`src/rtl/regfile_read_arbiter_if.sv`:
```
// Bus bundle between the register-file read arbiter and its environment:
// requester handshakes, the read-mux select/data pins and the response channel.
interface regfile_read_arbiter_if #(
    parameter int NREQ = 2,
    parameter int IDW  = (NREQ > 1) ? $clog2(NREQ) : 1
);
    logic [NREQ-1:0]   req_valid;
    logic [NREQ*5-1:0] req_reg;
    logic [NREQ-1:0]   req_ready;
    logic [4:0]        rd_sel;
    logic [63:0]       rd_data;
    logic              rsp_valid;
    logic [IDW-1:0]    rsp_id;
    logic [63:0]       rsp_data;
    logic              rsp_ready;

    // Arbiter side
    modport slave (
        input  req_valid, req_reg, rd_data, rsp_ready,
        output req_ready, rd_sel, rsp_valid, rsp_id, rsp_data
    );

    // Requester / mux / consumer side
    modport master (
        output req_valid, req_reg, rd_data, rsp_ready,
        input  req_ready, rd_sel, rsp_valid, rsp_id, rsp_data
    );
endinterface

```
`src/rtl/regfile_read_arbiter.sv`:
```
// Round-robin arbiter sharing the single 64-bit register-file read port among
// NREQ requesters. One registered, id-tagged response per accepted request;
// reads of x31 always return zero regardless of the mux output.
module regfile_read_arbiter #(
    parameter int NREQ = 2,
    parameter int IDW  = (NREQ > 1) ? $clog2(NREQ) : 1
) (
    input  logic                   clk,
    input  logic                   reset,
    regfile_read_arbiter_if.slave  bus
);
    typedef enum logic {
        IDLE = 1'b0,
        RESP = 1'b1
    } state_t;

    state_t         state_q, state_d;
    logic [IDW-1:0] ptr_q, ptr_d;
    logic [IDW-1:0] rsp_id_q, rsp_id_d;
    logic [63:0]    rsp_data_q, rsp_data_d;

    logic [IDW-1:0] gnt;
    logic [IDW-1:0] scan_idx;
    logic           any_valid;
    logic           can_accept;
    logic           accept;
    logic [4:0]     gnt_reg;

    // x31 is hardwired to zero; never trust the mux for it
    function automatic logic [63:0] x31_mask(input logic [4:0] r, input logic [63:0] d);
        return (r == 5'd31) ? 64'h0 : d;
    endfunction

    // Round-robin search: first valid requester after the last winner, wrapping
    always_comb begin
        gnt       = '0;
        any_valid = 1'b0;
        scan_idx  = '0;
        for (int k = 1; k <= NREQ; k++) begin
            scan_idx = IDW'((int'(ptr_q) + k) % NREQ);
            if (!any_valid && bus.req_valid[scan_idx]) begin
                any_valid = 1'b1;
                gnt       = scan_idx;
            end
        end
    end

    // Accept decision, accept strobe, mux select and next state; reset blocks accepts
    always_comb begin
        can_accept    = (state_q == IDLE) || (state_q == RESP && bus.rsp_ready);
        accept        = can_accept && any_valid && !reset;
        gnt_reg       = bus.req_reg[int'(gnt)*5 +: 5];
        bus.req_ready = '0;
        bus.rd_sel    = 5'd31;
        state_d       = state_q;
        ptr_d         = ptr_q;
        rsp_id_d      = rsp_id_q;
        if (accept) begin
            bus.req_ready[gnt] = 1'b1;
            bus.rd_sel         = gnt_reg;
            state_d            = RESP;
            ptr_d              = gnt;
            rsp_id_d           = gnt;
        end else if (state_q == RESP && bus.rsp_ready) begin
            state_d = IDLE;
        end
    end

    // Capture read data only on accept; kept apart from select logic to avoid a comb loop through the mux
    always_comb begin
        rsp_data_d = rsp_data_q;
        if (accept) begin
            rsp_data_d = x31_mask(gnt_reg, bus.rd_data);
        end
    end

    // State, pointer and response registers; reset makes requester 0 win first
    always_ff @(posedge clk or posedge reset) begin
        if (reset) begin
            state_q    <= IDLE;
            ptr_q      <= IDW'(NREQ - 1);
            rsp_id_q   <= '0;
            rsp_data_q <= '0;
        end else begin
            state_q    <= state_d;
            ptr_q      <= ptr_d;
            rsp_id_q   <= rsp_id_d;
            rsp_data_q <= rsp_data_d;
        end
    end

    assign bus.rsp_valid = (state_q == RESP);
    assign bus.rsp_id    = rsp_id_q;
    assign bus.rsp_data  = rsp_data_q;
endmodule

```
`src/flat_wrapper.sv`:
```
// flat-port wrapper written by rule: the top's interface ports become plain ports
module regfile_read_arbiter_flat 
#(
    parameter int NREQ = 2,
    parameter int IDW  = (NREQ > 1) ? $clog2(NREQ) : 1
)
  (clk, reset, bus_req_valid, bus_req_reg, bus_rd_data, bus_rsp_ready, bus_req_ready, bus_rd_sel, bus_rsp_valid, bus_rsp_id, bus_rsp_data);
  regfile_read_arbiter_if #(.NREQ(NREQ), .IDW(IDW)) bus_i ();
  input  logic clk;
  input  logic reset;
  input wire logic [$bits(bus_i.req_valid)-1:0] bus_req_valid;
  input wire logic [$bits(bus_i.req_reg)-1:0] bus_req_reg;
  input wire logic [$bits(bus_i.rd_data)-1:0] bus_rd_data;
  input wire logic [$bits(bus_i.rsp_ready)-1:0] bus_rsp_ready;
  output wire logic [$bits(bus_i.req_ready)-1:0] bus_req_ready;
  output wire logic [$bits(bus_i.rd_sel)-1:0] bus_rd_sel;
  output wire logic [$bits(bus_i.rsp_valid)-1:0] bus_rsp_valid;
  output wire logic [$bits(bus_i.rsp_id)-1:0] bus_rsp_id;
  output wire logic [$bits(bus_i.rsp_data)-1:0] bus_rsp_data;
  assign bus_i.req_valid = bus_req_valid;
  assign bus_i.req_reg = bus_req_reg;
  assign bus_i.rd_data = bus_rd_data;
  assign bus_i.rsp_ready = bus_rsp_ready;
  assign bus_req_ready = bus_i.req_ready;
  assign bus_rd_sel = bus_i.rd_sel;
  assign bus_rsp_valid = bus_i.rsp_valid;
  assign bus_rsp_id = bus_i.rsp_id;
  assign bus_rsp_data = bus_i.rsp_data;
  regfile_read_arbiter #(.NREQ(NREQ), .IDW(IDW)) u_core (.clk(clk), .reset(reset), .bus(bus_i));
endmodule
```
`config.mk`:
```
export PLATFORM = ihp-sg13g2
export DESIGN_NAME = regfile_read_arbiter_flat
export DESIGN_NICKNAME = d
export VERILOG_FILES = /design/src/rtl/regfile_read_arbiter_if.sv /design/src/rtl/regfile_read_arbiter.sv /design/src/flat_wrapper.sv
export SDC_FILE = /design/constraint.sdc
export NUM_CORES = 1
export LEC_CHECK = 0
export BUFFER_PORTS_ARGS = -buffer_cell sg13g2_buf_2
export CAP_MARGIN = 20
export CORE_ASPECT_RATIO = 0.9
export CORE_MARGIN = 25
export CORE_UTILIZATION = 53
export DETAILED_ROUTE_END_ITERATION = 8
export HOLD_SLACK_MARGIN = 0.1
export PLACE_DENSITY = 0.87
export SLEW_MARGIN = 0
export SYNTH_ARGS = -nofsm -noshare
export SYNTH_HDL_FRONTEND = slang
export SYNTH_SLANG_ARGS = --single-unit
export TNS_END_PERCENT = 1
```
`constraint.sdc`:
```
create_clock -name clk -period 5.1 [get_ports clk]
set_clock_uncertainty 0.15 [all_clocks]
set_input_delay 0.255 -clock clk [delete_from_list [all_inputs] [get_ports clk]]
set_output_delay 0.255 -clock clk [all_outputs]
set_load 0.1 [all_outputs]
```
==> results of run 1 <==
sequential cells by signal (all words and copies together), names as in the netlist:
signal,cells
u_core.bus.rsp_valid,1
u_core.bus.rsp_id,1
u_core.ptr_q,1
u_core.bus.rsp_data,64
Yosys cell counts:
cell type   n
dfrbpq_1   67
buf_2      15
buf_4       4
inv_1       3
a21o_1      1
nand4_1    66
nand2b_1    1
buf_16      6
nor3_2      1
nor2_1      2
or2_1       1
nand3_1     6
buf_8       7
nand2_1    77
and2_1      3
and4_1      1
o21ai_1    66
nand2b_2    1
buf_1       6
kinds of logic (layout without fill, tap and decap cells):
kind of cell    count (synthesis)  in the layout  synth area share [%]
simple gates                  159            159                  23.9
compound gates                 67             67                  10.2
flops                          67             67                  54.5
buf+inv                        41            310                  11.5
worst register-to-register path: stages, from the launching register on:
cell and delay, ns:
dfrbpq_1 0.19, nand2b_1 0.08, nand3_1 0.26, buf_1 0.21, buf_1 0.17, nand2_1 0.07, o21ai_1 0.05, dlygate4sd3_1 0.39
routing by layer:
metal | wire [um] | track usage [%]
Metal5 | 26 | 0
Metal4 | 1130 | 0.400
Metal3 | 7560 | 14.6
Metal2 | 9130 | 26.4
layout make-up:
class                   count  area, um2  area share [%]
clock buffers              17        392            4.49
inverters                   3       16.3           0.187
repair buffers            277       2920            33.4
clock inverters            13       70.8           0.811
flip-flops and latches     67       3280            37.6
multi-input cells         226       2050            23.5
how the worst max path moves through the flow:
stage           from                 endpoint  slack (ns)  cells after the start
6_report       reset            bus_rd_sel[1]        2.86                      9
5_1_grt        reset            bus_rd_sel[1]        2.74                      9
4_1_cts        reset            bus_rd_sel[1]        2.89                      9
3_5_place_dp   reset  u_core.bus.rsp_data[28]        3.21                      9
3_3_place_gp   reset  u_core.bus.rsp_data[15]        3.25                      9
2_1_floorplan  reset            bus_rd_sel[0]        2.25                      5
through the flow:
step | power [mW] | cell area [um2] | util [%] | instances
6_report | 1.78 | 8730 | 79.4 | 603
5_1_grt | 1.84 | 8730 | 79.4 | 603
4_1_cts | 1.78 | 8730 | 79.4 | 603
3_5_place_dp | 1.35 | 7120 | 64.8 | 503
3_3_place_gp | 1.34 | 7120 | 64.8 | 503
2_1_floorplan | 1.24 | 6020 | - | 334
repair_timing:
item	in CTS	in global routing
setup buffers	0	0
hold buffers	70	0
hold endpoints to repair	69	0
where the power goes:
part           switching, mW  total, mW  internal, mW
clock network          0.148      0.391         0.244
registers             0.0315      0.848         0.816
logic                  0.413      0.542         0.128
==> reports/qor.tcl, run 1 <==
set qor(netlist.area_leader.share_pct) 54.5
set qor(totalNegativeSetupSlack_ns) 0
set qor(finalHoldViolCount) 0
set qor(count_of_fill_cells_added_during_filler_insertion) 421
set qor(rsz0062_at_grt) {false}
set qor(min_path_cells) 4
set qor(num_rows) 26
set qor(placement.setup.worst_slack_ns) 3.21
set qor(mappedNetlistNets) 413
set qor(synth_area_um2) 6020
set qor(area_delta_synth_final_pct) 45.0
set qor(timing.critical_path.required_ns) 4.70
set qor(drv_cap) 0
set qor(synth.distinct_cells) 19
set qor(power.ir.vdd_worst_v) 0.00274
set qor(min-delay-path-class) {in2reg}
set qor(finalWirelength_um) 17800
set qor(worst_slew_margin_rel_pct) 88.7
set qor(critical_path.reg2reg.startpoint) {u_core.bus.rsp_valid}
set qor(antenna_left) 0
set qor(cts.sinks) 67
set qor(average_cell_area_after_synthesis_um2) 18.0
set qor(post_cts_resized) 0
set qor(worst-slew-pin-transition_ns) 0.283
set qor(hold_start) {bus_req_reg[1]}
set qor(clk_root_buffer_cell) {buf_4}
set qor(synth.yosys.seq_area_share_pct) 54.5
set qor(routed_wire_length_per_instance_um) 29.6
set qor(timing.critical_path.max_delay_family) {buffers and inverters}
set qor(fanout_violations) 1
set qor(rrSetupSlack_ns) 3.42
set qor(fp.dieArea_um2) 24500
set qor(path_class) {in2out}
set qor(maximum_number_of_pins_on_one_net_before_global_route_repair) 17
set qor(taps) 0
set qor(power_density_nw_per_um2) 204
set qor(tritoncts.num_buffers) 17
set qor(critical_path.startpoint_type) {input port}
set qor(status) {complete, but fails checks}
set qor(violations) {fanout limit}
set qor(timing.critical_path.to_type) {primary output}
set qor(crit_path_max_fanout) 8
set qor(design.core.area_um2) 11000
set qor(min_to) {u_core.bus.rsp_data[40]}
set qor(clk_latency_ns) 0.33
set qor(worstPathArrival_ns) 1.83
set qor(synth_top_cells_by_area) {dfrbpq_1 55%, nand4_1 12%, o21ai_1 9.9%}
set qor(layout_worst_path_cycle_share_pct) 43.8
set qor(setup_ws_ns) 2.86
set qor(n_antenna_cell) 0
set qor(critical_path.cell_chain) {dlygate4sd3_1, buf_2, inv_1, buf_1, and2_1, buf_1, and2_1, nand3_1, buf_2}
set qor(drt_iter0_markers) 338
set qor(clock_tree.htree_level_count) 4
set qor(max-clock-path-buffers) 2
set qor(clkSlewWorstSetupHoldPaths_ns) 0.03
set qor(finalSetupViolations) 0
set qor(yosys.area.top_type) {dfrbpq_1}
set qor(worstPathBufferInverterCount) 6
set qor(yosysWarningCount) 1
set qor(layout_commonest_cell) {buf_2}
set qor(portBuffers) 151
set qor(tritoncts) {done}
set qor(r2r-end) {u_core.bus.rsp_data[51]}
set qor(post-route-drc-count) 0
set qor(max_freq_mhz) 447
set qor(global_route_wire_length_before_repair_um) 26700
set qor(critical_path.max_stage_delay_ns) 0.37
set qor(grt_pass1_vias) 3633
set qor(syn_inst) 334
set qor(dieHeight_um) 151
set qor(grt.overflow.total) 0
set qor(static-leakage-power_nw) 223
set qor(post_route_cells_drive_above_1_share_pct) 28.2
set qor(fp.dieW_um) 162
set qor(mostFrequentLayoutCells) {151 x buf_2, 77 x nand2_1, 70 x dlygate4sd3_1, 67 x dfrbpq_1}
set qor(grt_antenna_before_repair) 0
set qor(rr_worst_depth) 7
set qor(hpwl_um) 12700
set qor(number_of_detailed_routing_iterations_run_before_antenna_repair) 4
set qor(post_drt_via_cell_ratio) 6.07
set qor(critical-path-slowest-cell) {dlygate4sd3_1}
set qor(global_route.usage.total_pct) 9.94
set qor(period_minus_slack_ns) 2.24
set qor(drv_slew) 0
set qor(hold-worst-slack_ns) 0.126
set qor(number_of_register_bits_inferred_by_synthesis) 67
set qor(initial_utilization_pct) 54.8
set qor(vias) 3659
set qor(layout.nets) 671
set qor(ioPinCount) 152
set qor(gp_routability_congestion) 0.595
No activity file was read; power rests on OpenSTA's default activity.
==> inputs of run 2 (changes only) <==
Settings changed: CORE_UTILIZATION 53 to 49, PLACE_DENSITY 0.87 to 0.81.
Clock period 5.1 ns to 2.15 ns, I/O delays scaled along.
==> reports/qor.tcl, run 2 (synthesis gave the netlist of run 1 again) <==
set qor(status) {complete, but fails checks}
set qor(violations) {fanout limit}
set qor(cts.sinks) 67
set qor(max-clock-path-buffers) 2
set qor(finalSetupViolations) 0
set qor(layout_commonest_cell) {buf_2}
set qor(worst-slew-pin-transition_ns) 0.234
set qor(placed_cells) 512
set qor(ioPinCount) 152
set qor(fp.dieArea_um2) 25900
set qor(p_seq_share_pct) 46.8
set qor(report.power.total_mw) 4.30
set qor(metal4RoutedLength_um) 1290
set qor(taps) 0
set qor(routed_wire_length_per_instance_um) 29.5
set qor(power.share.clock_pct) 21.9
set qor(rsz0062_at_grt) {false}
set qor(design.core.area_um2) 11900
set qor(fp.dieW_um) 167
set qor(min_path_cells) 5
set qor(finalHoldViolCount) 0
set qor(gp_routability_congestion) 0.594
set qor(layout.nets) 704
set qor(mostFrequentLayoutCells) {156 x buf_2, 91 x dlygate4sd3_1, 77 x nand2_1, 67 x dfrbpq_1}
set qor(antenna_left) 0
set qor(metal3_length_um) 7860
set qor(drv_cap) 0
set qor(initial_utilization_pct) 50.8
set qor(final_cells) 636
set qor(global_route.usage.total_pct) 9.85
set qor(fanout_violations) 1
set qor(portBuffers) 151
set qor(crit_path_max_fanout) 7
set qor(timing.critical_path.required_ns) 2.22
set qor(finalWirelength_um) 18800
set qor(worstPathArrival_ns) 2.16
set qor(wl_metal2_um) 9610
set qor(post_route_cells_drive_above_1_share_pct) 28.0
set qor(switching_share_of_power_pct) 33.3
set qor(switchingPower_mw) 1.43
set qor(static-leakage-power_nw) 261
set qor(num_rows) 27
set qor(post-route-drc-count) 0
set qor(number_of_flip_flops_under_the_largest_register_name) 64
set qor(min-delay-path-class) {in2reg}
set qor(cell_internal_pwr_mw) 2.87
set qor(tritoncts.num_buffers) 17
set qor(vias) 3838
set qor(area_delta_synth_final_pct) 52.4
set qor(number_of_detailed_routing_iterations_run_before_antenna_repair) 5
set qor(critical_path.startpoint_type) {input port}
set qor(totalNegativeSetupSlack_ns) 0
set qor(worst_slew_margin_rel_pct) 90.6
set qor(n_antenna_cell) 0
set qor(global_route_wire_length_before_repair_um) 28400
set qor(clk_latency_ns) 0.33
set qor(grt_pass1_vias) 3823
set qor(power_density_nw_per_um2) 469
set qor(maximum_number_of_pins_on_one_net_before_global_route_repair) 17
set qor(path_class) {in2reg}
set qor(tritoncts) {done}
set qor(post_drt_via_cell_ratio) 6.03
set qor(grt.overflow.total) 0
set qor(grt_antenna_before_repair) 0
set qor(clk_root_buffer_cell) {buf_4}
set qor(clock_tree.htree_level_count) 4
set qor(drt_iter0_markers) 347
set qor(hpwl_um) 12900
set qor(final_core_util_pct) 77.4
set qor(pwr-share-comb_pct) 31.3
set qor(drv_slew) 0
set qor(rr_worst_depth) 9
set qor(dieHeight_um) 155
set qor(power.ir.vdd_worst_v) 0.00587
set qor(max_freq_mhz) 477
set qor(clkSlewWorstSetupHoldPaths_ns) 0.03
set qor(highest_metal_used) {Metal5}
set qor(period_minus_slack_ns) 2.10
set qor(layout_worst_path_cycle_share_pct) 97.5
set qor(timing.critical_path.to_type) {flop}
run 2: metal layers:
metal	track usage [%]	vias up
Metal2	26.0	1765
Metal4	0.366	2
Metal1	-	1844
Metal5	0	-
Metal3	14.5	227
run 2: through the flow:
stage,setup WS (ns),cell area [um2],hold slack (ns)
finish,0.0533,9180,0.122
global route,0.0147,9180,0.134
CTS,0.0561,9140,0.101
detailed placement,0.643,7190,0.125
global placement,0.657,7190,0.121
floorplan,0.144,6020,0.0678
run 2: final timing paths:
| path | start | to | slack (ns) |
|---|---|---|---|
| max | bus_req_valid[1] | u_core.bus.rsp_data[60] | 0.05 |
| min | bus_req_reg[1] | u_core.bus.rsp_data[47] | 0.12 |
| max reg2reg | u_core.ptr_q | u_core.bus.rsp_data[60] | 0.09 |
| min reg2reg | u_core.bus.rsp_data[7] | u_core.bus.rsp_data[7] | 0.13 |
| max in group asynchronous | reset | u_core.bus.rsp_data[55] | 0.63 |
| min in group asynchronous | reset | u_core.bus.rsp_id | 0.41 |
run 2: what timing repair did:
item | CTS | global route
hold buffers | 91 | 0
hold endpoints to repair | 71 | 0
resized for setup | 0 | 4
setup buffers | 0 | 4
setup endpoints to repair | 0 | 3
run 2: power by group through the flow:
| stage | Clock (mW) | Combinational (mW) | Sequential, mW |
|---|---|---|---|
| 6_report | 0.945 | 1.35 | 2.01 |
| 5_1_grt | 1.02 | 1.41 | 2.03 |
| 4_1_cts | 0.950 | 1.33 | 2.01 |
| 3_5_place_dp | 0 | 1.19 | 2.02 |
| 3_3_place_gp | 0 | 1.17 | 2.02 |
| 2_1_floorplan | 0 | 0.241 | 2.69 |
run 2: area by class of cell:
cell class / instances / area (um2)
timing repair buffer: 310 / 3370
sequential: 67 / 3280
fill: 452 / 2680
multi-input combinational: 226 / 2050
clock buffer: 17 / 392
clock inverter: 13 / 70.8
inverter: 3 / 18.1
run 2: worst max-delay path, stage by stage:
cell           delay [ns]
dlygate4sd3_1        0.35
buf_2                0.09
or2_2                0.14
buf_2                0.15
buf_1                0.15
buf_2                0.14
nand4_1              0.11
dlygate4sd3_1        0.41
o21ai_1              0.11
dlygate4sd3_1        0.40
==> inputs of run 3 (changes only) <==
Settings changed: CORE_ASPECT_RATIO 0.9 to not set.
==> reports/qor.tcl, run 3 (synthesis gave the netlist of run 1 again) <==
set qor(status) {complete, but fails checks}
set qor(violations) {fanout limit}
set qor(critical_path.max_stage_delay_ns) 0.41
set qor(rsz0062_at_grt) {false}
set qor(worstPathArrival_ns) 2.08
set qor(clkSlewWorstSetupHoldPaths_ns) 0.03
set qor(antenna_left) 0
set qor(critical-path-slowest-cell) {dlygate4sd3_1}
set qor(postLayoutCellArea_um2) 8910
set qor(drv_cap) 0
set qor(finalSetupViolations) 0
set qor(tritoncts) {done}
set qor(placed_cells) 510
set qor(critical_path.cell_chain) {nand2b_2, nand4_1, buf_1, buf_2, nand4_1, dlygate4sd3_1, o21ai_1, dlygate4sd3_1}
set qor(clock_tree.htree_level_count) 4
set qor(crit_path_max_fanout) 7
set qor(number_of_flip_flops_under_the_largest_register_name) 64
set qor(critical_path.startpoint_type) {flop}
set qor(drv_slew) 0
set qor(gp_routability_congestion) 0.588
set qor(timing.critical_path.to_type) {flop}
set qor(vias) 3711
set qor(layout_worst_path_cycle_share_pct) 93.9
set qor(timing.critical_path.required_ns) 2.21
set qor(number_of_detailed_routing_iterations_run_before_antenna_repair) 5
set qor(fp.dieW_um) 161
set qor(final_cells) 618
set qor(clk_latency_ns) 0.33
set qor(placement.setup.worst_slack_ns) 0.585
set qor(rr_worst_depth) 8
set qor(global_route.usage.total_pct) 9.43
set qor(worst_slew_margin_rel_pct) 87.6
set qor(post-route-drc-count) 0
set qor(min-delay-path-class) {in2reg}
set qor(path_class) {reg2reg}
set qor(grt.overflow.total) 0
set qor(tritoncts.num_buffers) 17
set qor(area_delta_synth_final_pct) 48.0
set qor(global_route_wire_length_before_repair_um) 27000
set qor(mostFrequentLayoutCells) {156 x buf_2, 77 x nand2_1, 77 x dlygate4sd3_1, 67 x dfrbpq_1}
set qor(post_drt_via_cell_ratio) 6.00
set qor(max-clock-path-buffers) 2
set qor(r2r-end) {u_core.bus.rsp_data[57]}
set qor(power.share.clock_pct) 22.0
set qor(n_antenna_cell) 0
set qor(fanout_violations) 1
set qor(final_core_util_pct) 76.3
set qor(pwr-share-comb_pct) 30.8
set qor(cts.sinks) 67
set qor(switchingPower_mw) 1.41
set qor(portBuffers) 151
set qor(fp.dieArea_um2) 25900
set qor(routed_wire_length_per_instance_um) 29.3
set qor(grt_pass1_vias) 3708
set qor(cell_internal_pwr_mw) 2.84
set qor(min_path_cells) 5
set qor(finalWirelength_um) 18100
set qor(placement.cell_area_um2) 7180
set qor(critical_path.startpoint) {u_core.ptr_q}
set qor(ioPinCount) 152
set qor(worst-slew-pin-transition_ns) 0.312
set qor(layout.nets) 686
set qor(hpwl_um) 12800
set qor(layout_commonest_cell) {buf_2}
set qor(hold-worst-slack_ns) 0.109
set qor(setup_ws_ns) 0.130
set qor(critical_path.endpoint) {u_core.bus.rsp_data[57]}
set qor(critical_path.reg2reg.startpoint) {u_core.ptr_q}
set qor(post_route_cells_drive_above_1_share_pct) 28.5
set qor(initial_utilization_pct) 51.5
set qor(num_rows) 28
set qor(maximum_number_of_pins_on_one_net_before_global_route_repair) 17
set qor(max_freq_mhz) 495
set qor(finalHoldViolCount) 0
set qor(power.ir.vdd_worst_v) 0.00786
set qor(rrSetupSlack_ns) 0.13
set qor(p_seq_share_pct) 47.3
set qor(design.core.area_um2) 11700
set qor(static-leakage-power_nw) 261
set qor(clk_root_buffer_cell) {buf_4}
set qor(switching_share_of_power_pct) 33.2
set qor(dieHeight_um) 161
set qor(grt_antenna_before_repair) 0
set qor(period_minus_slack_ns) 2.02
set qor(drt_iter0_markers) 391
set qor(power_density_nw_per_um2) 476
set qor(report.power.total_mw) 4.24
set qor(taps) 0
set qor(totalNegativeSetupSlack_ns) 0
-- run 3: changes by cell type in the layout (fill, tap and decap cells not counted), sizes merged --
cell / delta
dlygate4sd3: -14
buf: -4
-- run 3: how the worst min path moves through the flow --
stage / start / to / slack (ns)
floorplan: bus_rd_data[0] / u_core.bus.rsp_data[0] / 0.07
finish: bus_req_reg[1] / u_core.bus.rsp_data[11] / 0.11
global route: bus_req_reg[1] / u_core.bus.rsp_data[11] / 0.12
global placement: u_core.bus.rsp_data[39] / u_core.bus.rsp_data[39] / 0.12
CTS: bus_req_reg[1] / u_core.bus.rsp_data[12] / 0.11
detailed placement: u_core.bus.rsp_data[36] / u_core.bus.rsp_data[36] / 0.12
-- run 3: power by group through the flow --
| stage | Sequential (mW) | Combinational (mW) | Clock [mW] |
|---|---|---|---|
| after floorplan | 2.69 | 0.241 | 0 |
| after global placement | 2.01 | 1.18 | 0 |
| after detailed placement | 2.01 | 1.19 | 0 |
| after CTS | 2.00 | 1.29 | 0.948 |
| after global routing | 2.02 | 1.36 | 1.01 |
| final | 2.01 | 1.31 | 0.932 |
-- run 3: per-layer routing --
layer / GRT usage [%] / routed length, um / share of wire [%] / up-vias
Metal5: 0 / 0 / 0 / -
Metal4: 0.0174 / 653 / 3.6 / 0
Metal3: 14.7 / 8040 / 44 / 161
Metal2: 24.1 / 9400 / 52 / 1747
Metal1: - / - / - / 1803
-- run 3: worst max-delay path, delay by kind of cell, from the launching register on --
family                 cells  cell delay (ns)
buffers and inverters      4             1.13
and+or+nand+nor            3             0.32
DFF                        1             0.18
AOI/OAI and AO/OA          1             0.11
-- run 3: repair_timing --
| item | 4_1_cts | 5_1_grt |
|---|---|---|
| resized for setup | 0 | 1 |
| setup buffers | 0 | 1 |
| setup endpoints to repair | 0 | 1 |
| hold endpoints to repair | 69 | 0 |
| hold buffers | 77 | 0 |
-- run 3: cell type report --
| type | instances | area [um2] |
|---|---|---|
| multi-input cells | 226 | 2050 |
| clock buffers | 17 | 392 |
| inverters | 3 | 18.1 |
| flip-flops and latches | 67 | 3280 |
| clock inverters | 13 | 70.8 |
| fillers | 455 | 2770 |
| repair buffers | 292 | 3100 |
